$ cat src/rtl/psum_ofifo.sv
// psum_ofifo
//   Output-side buffer for the MAC array. Each of the col columns pushes its
//   own partial sum into its own FIFO whenever its write strobe fires, so the
//   columns may arrive on staggered cycles. A row is released only when every
//   column FIFO holds at least one entry. Downstream therefore always reads
//   col-wide, column-aligned rows.
//
// Ports
//   clk        in   1             rising-edge clock
//   reset      in   1             asynchronous, active-high reset
//   wr         in   col           per-column push strobe (bit i = column i)
//   in         in   col*bw_psum   column i data in in[bw_psum*(i+1)-1:bw_psum*i]
//   rd         in   1             row pop request
//   out        out  col*bw_psum   registered popped row, same packing as in
//   o_valid    out  1             every column FIFO non-empty
//   o_full     out  1             any column FIFO full
//   o_ready    out  1             ~o_full
//   o_overflow out  1             sticky: a push was dropped on a full column

module psum_ofifo #(
  parameter int col     = 8,
  parameter int bw      = 4,
  parameter int bw_psum = 2*bw+4,
  parameter int depth   = 16,
  parameter int ptr_w   = $clog2(depth)
) (
  input  logic                   clk,
  input  logic                   reset,
  input  logic [col-1:0]         wr,
  input  logic [col*bw_psum-1:0] in,
  input  logic                   rd,
  output logic [col*bw_psum-1:0] out,
  output logic                   o_valid,
  output logic                   o_full,
  output logic                   o_ready,
  output logic                   o_overflow
);

  logic [col-1:0]         empty;
  logic [col-1:0]         full;
  logic [col-1:0]         drop;
  logic [col*bw_psum-1:0] head_row;
  logic                   pop;

  assign o_valid = &(~empty);
  assign o_full  = |full;
  assign o_ready = ~o_full;

  // A pop is only honoured when a whole row exists; rd on a partial row is ignored.
  assign pop = rd & o_valid;

  for (genvar i = 0; i < col; i++) begin : g_col
    logic [ptr_w:0]       wr_ptr;
    logic [ptr_w:0]       rd_ptr;
    logic [bw_psum-1:0]   mem [depth];
    logic                 push;

    // Pointers carry one extra wrap bit so full and empty can be told apart.
    assign empty[i] = (wr_ptr == rd_ptr);
    assign full[i]  = (wr_ptr[ptr_w] != rd_ptr[ptr_w]) &&
                      (wr_ptr[ptr_w-1:0] == rd_ptr[ptr_w-1:0]);

    // A same-cycle pop frees the head slot, so a full column still accepts a push.
    assign push    = wr[i] & (~full[i] | pop);
    assign drop[i] = wr[i] & full[i] & ~pop;

    assign head_row[i*bw_psum +: bw_psum] = mem[rd_ptr[ptr_w-1:0]];

    always_ff @(posedge clk or posedge reset) begin
      if (reset) begin
        wr_ptr <= '0;
        rd_ptr <= '0;
      end else begin
        if (push) wr_ptr <= wr_ptr + 1'b1;
        if (pop)  rd_ptr <= rd_ptr + 1'b1;
      end
    end

    // Storage is not reset; the pointers alone define what is valid.
    always_ff @(posedge clk) begin
      if (push) mem[wr_ptr[ptr_w-1:0]] <= in[i*bw_psum +: bw_psum];
    end
  end

  always_ff @(posedge clk or posedge reset) begin
    if (reset) begin
      out <= '0;
    end else if (pop) begin
      out <= head_row;
    end
  end

  always_ff @(posedge clk or posedge reset) begin
    if (reset) begin
      o_overflow <= 1'b0;
    end else if (|drop) begin
      o_overflow <= 1'b1;
    end
  end

endmodule

$ cat config.mk
export PLATFORM = ihp-sg13g2
export DESIGN_NAME = psum_ofifo
export DESIGN_NICKNAME = d
export VERILOG_FILES = /design/src/rtl/psum_ofifo.sv
export SDC_FILE = /design/constraint.sdc
export NUM_CORES = 2
export LEC_CHECK = 0
export BUFFER_PORTS_ARGS = -buffer_cell sg13g2_buf_2
export CAP_MARGIN = 20
export CORE_ASPECT_RATIO = 2
export CORE_MARGIN = 30
export CORE_UTILIZATION = 40
export CTS_CLUSTER_DIAMETER = 60
export DETAILED_ROUTE_END_ITERATION = 12
export PLACE_DENSITY = 0.7
export RECOVER_POWER = 100
export SYNTH_ARGS = -nofsm -noshare
export SYNTH_HDL_FRONTEND = slang
export SYNTH_SLANG_ARGS = --single-unit
export TNS_END_PERCENT = 5
$ cat constraint.sdc
create_clock -name clk -period 3.7 [get_ports clk]
set_clock_uncertainty 0.1 [all_clocks]
set_input_delay 0.185 -clock clk [delete_from_list [all_inputs] [get_ports clk]]
set_output_delay 0.185 -clock clk [all_outputs]
set_load 0.05 [all_outputs]
==> qor.txt <==
Metal2 usage = 21.2%
num tapcells = 0
initial antenna violation count = 7
Cell Rows = 225
final setup margin = 0.237 ns
vias in the first global route = 48300
first-pass GRT wire length = 399000 um
worst slew pin tran = 1.04 ns
Detail Route Antenna Nets = 0
max-fanout violation count = 1
Layout fillers = 19500
fraction of layout instances using a drive strength above 1 = 6.06%
Mapped Area = 146000 um^2
CTS H-Tree Depth = 5
Reg2Reg Depth = 10
PwrDens = 470 nW/um^2
placed cells = 6632
IO Count = 207
die width = 487 um
Mapped Cells = 4914
vias post-DR = 44000
Overflow after GRT = 0
clk slew on worst S/H paths = 0.02 ns
DRT Wirelength = 271000 um
Post-Layout Cell Count = 7026
crit-path max FO = 8
IO buf count = 206
Root Buffer Master = buf_16
Tcrit/Tclk final = 93.6%
Metal3 Track Usage GR = 10.7%
minimum clock period = 3.46 ns
leakage = 13400 nW
unrepaired setup endpoints after global routing = false
distinct cell type count after synthesis = 36
FMAX = 0.289 GHz
CTS Sinks = 1713
DR pass1 iterations = 5
total CTS buffers = 261
Clock Tree Buf Depth = 4
WHS = 0.182 ns
worst vdd ir = 8880 uV
Area Growth Syn to Fin = 15.6%
Initial Util = 40.2%
die area = 445000 um^2
post-cts sizing count = 0
dpl hpwl = 207000 um
routability cong. = 0.489
Initial DRC Count = 2048
GR Metal4 Demand/Resource = 0.0944%
CP Launch Type = register
Hold Vio Cnt, Final = 0
violated checks = max-fanout violations
hold-critical path depth = 1
Clock Latency Late Sink = 0.43 ns
routed vias/inst = 6.26
setup violators final = 0
All-Layer GR Usage = 7.74%
final count of pins violating max slew = 0
Data required, critical path = 3.90 ns
Final TNS setup = 0 ns
crit path capture type = register
synthesized flop and latch total = 1713
worst setup path class = register to register
Total Power = 0.0792 W
relative slew slack = 58.4%
WL/cell = 38.6 um
Avg Synthesized Cell Area = 29.6 um^2
CTS tree = built
number of nets in the layout = 7106
status = finished with violations
max cap viols = 0
Ys Warns = 1
GRT busiest layer = Metal2
worst hold-check path type = register to register
Worst EP arrival = 3.67 ns
Seq/Total Area, Yosys = 57.6%
core area = 363000 um^2
worst slack at placement = 0.250 ns
DRC = 0
Die Ht = 913 um
largest net degree at the start of global routing = 9
## metrics by stage
step | area [um^2] | util [%]
2_1_floorplan | 157000 | -
3_3_place_gp | 155000 | 42.8
3_5_place_dp | 155000 | 42.8
4_1_cts | 169000 | 46.7
5_1_grt | 168000 | 46.4
6_report | 168000 | 46.4
## layer usage
| metal | vias to the layer above | routed length, um |
|---|---|---|
| Metal1 | 22600 | - |
| Metal2 | 20900 | 163000 |
| Metal3 | 496 | 104000 |
| Metal4 | 12 | 3870 |
| Metal5 | - | 93 |
## power breakdown
group	switching, W	internal, W
sequential	0.00334	0.0375
combinational	0.00904	0.0131
clock	0.00560	0.0106
total	0.0180	0.0612
## repair_timing
| action | CTS | global route |
|---|---|---|
| endpoints found under the setup margin | 0 | 0 |
| setup buffers | 0 | 0 |
| hold buffers | 104 | 0 |
| hold endpoints to repair | 1092 | 0 |
## final timing paths
| kind | startpoint | end | slack, ns |
|---|---|---|---|
| worst max-delay path | g_col[5].rd_ptr[1] | g_col[0].mem[3][9] | 0.24 |
| worst min-delay path | g_col[5].wr_ptr[4] | g_col[5].wr_ptr[4] | 0.18 |
| worst max register to register | g_col[5].rd_ptr[1] | g_col[0].mem[3][9] | 0.24 |
| worst min register to register | g_col[5].wr_ptr[4] | g_col[5].wr_ptr[4] | 0.18 |
| max in group asynchronous | reset | out[93] | 2.42 |
| min in group asynchronous | reset | g_col[2].wr_ptr[1] | 0.31 |
## worst max-delay path, stage by stage (launching register included)
cell and delay [ns]:
dfrbpq_1 0.31, xor2_1 0.18, nor4_2 0.08, a22oi_1 0.28
and4_1 0.46, buf_1 0.16, a21oi_1 0.19, buf_1 0.21
nor3_1 0.74, buf_1 0.39, mux2_1 0.22
## registers in the layout, summed over array words and instances, names as in the netlist
signal,flops
g_col.wr_ptr,40
g_col.rd_ptr,40
out,96
g_col.mem,1536
o_overflow,1
## cells in the final DEF, fill, tap and decap left out, types with 13 or more instances in the layout
master / n
nand3_1: 33
nor2_1: 16
dlygate4sd3_1: 104
tiehi: 1536
nand2b_1: 32
nor3_1: 34
xor2_1: 49
buf_2: 119
nor4_1: 42
mux2_1: 1632
and2_1: 16
dfrbpq_1: 1713
buf_16: 269
nand4_1: 13
inv_1: 26
nor4_2: 23
nand2_1: 53
xnor2_1: 66
buf_1: 681
mux4_1: 480
## final cells by class
type / instances / area (um^2) / share of cell area (%)
Multi-Input combinational cell: 2562 / 53100 / 31.5
Clock inverter: 10 / 70.8 / 0.0420
Timing Repair Buffer: 904 / 7720 / 4.59
Tie cell: 1536 / 11100 / 6.62
Inverter: 21 / 114 / 0.0679
Sequential cell: 1713 / 83900 / 49.8
Antenna cell: 9 / 49.0 / 0.0291
Clock buffer: 271 / 12200 / 7.28
## synthesized netlist by cell type, drive strengths merged
master  count  area share, %
nor4       65           0.96
and2       16           0.10
inv        21          0.078
nand2      53           0.28
nor2       16          0.080
nand4      13          0.097
or3         2          0.017
and3        3          0.026
nor2b       2          0.012
tiehi       1         0.0050
nor3       40           0.36
xor2       49           0.49
mux2     1632             20
and4        4          0.040
a221oi      1          0.010
dfrbpq   1713             58
xnor2      66           0.66
nand3b     11          0.096
a21oi       7          0.066
or2         8          0.050
a22oi       4          0.030
buf       617            5.4
or4        12           0.12
a21o        3          0.026
o21ai      10          0.062
nand2b     32           0.20
mux4      480             13
nand3      33           0.21
## cells by family after synthesis
| group | count (synthesis) | share of synthesized area, % |
|---|---|---|
| mux | 2112 | 32.9 |
| flops | 1713 | 57.6 |
| buf+inv | 638 | 5.51 |
| simple gates | 310 | 2.65 |
| xor+xnor | 115 | 1.15 |
| compound gates | 25 | 0.194 |
| other cells | 1 | 0.00498 |
No activity file was read; power rests on OpenSTA's default activity.
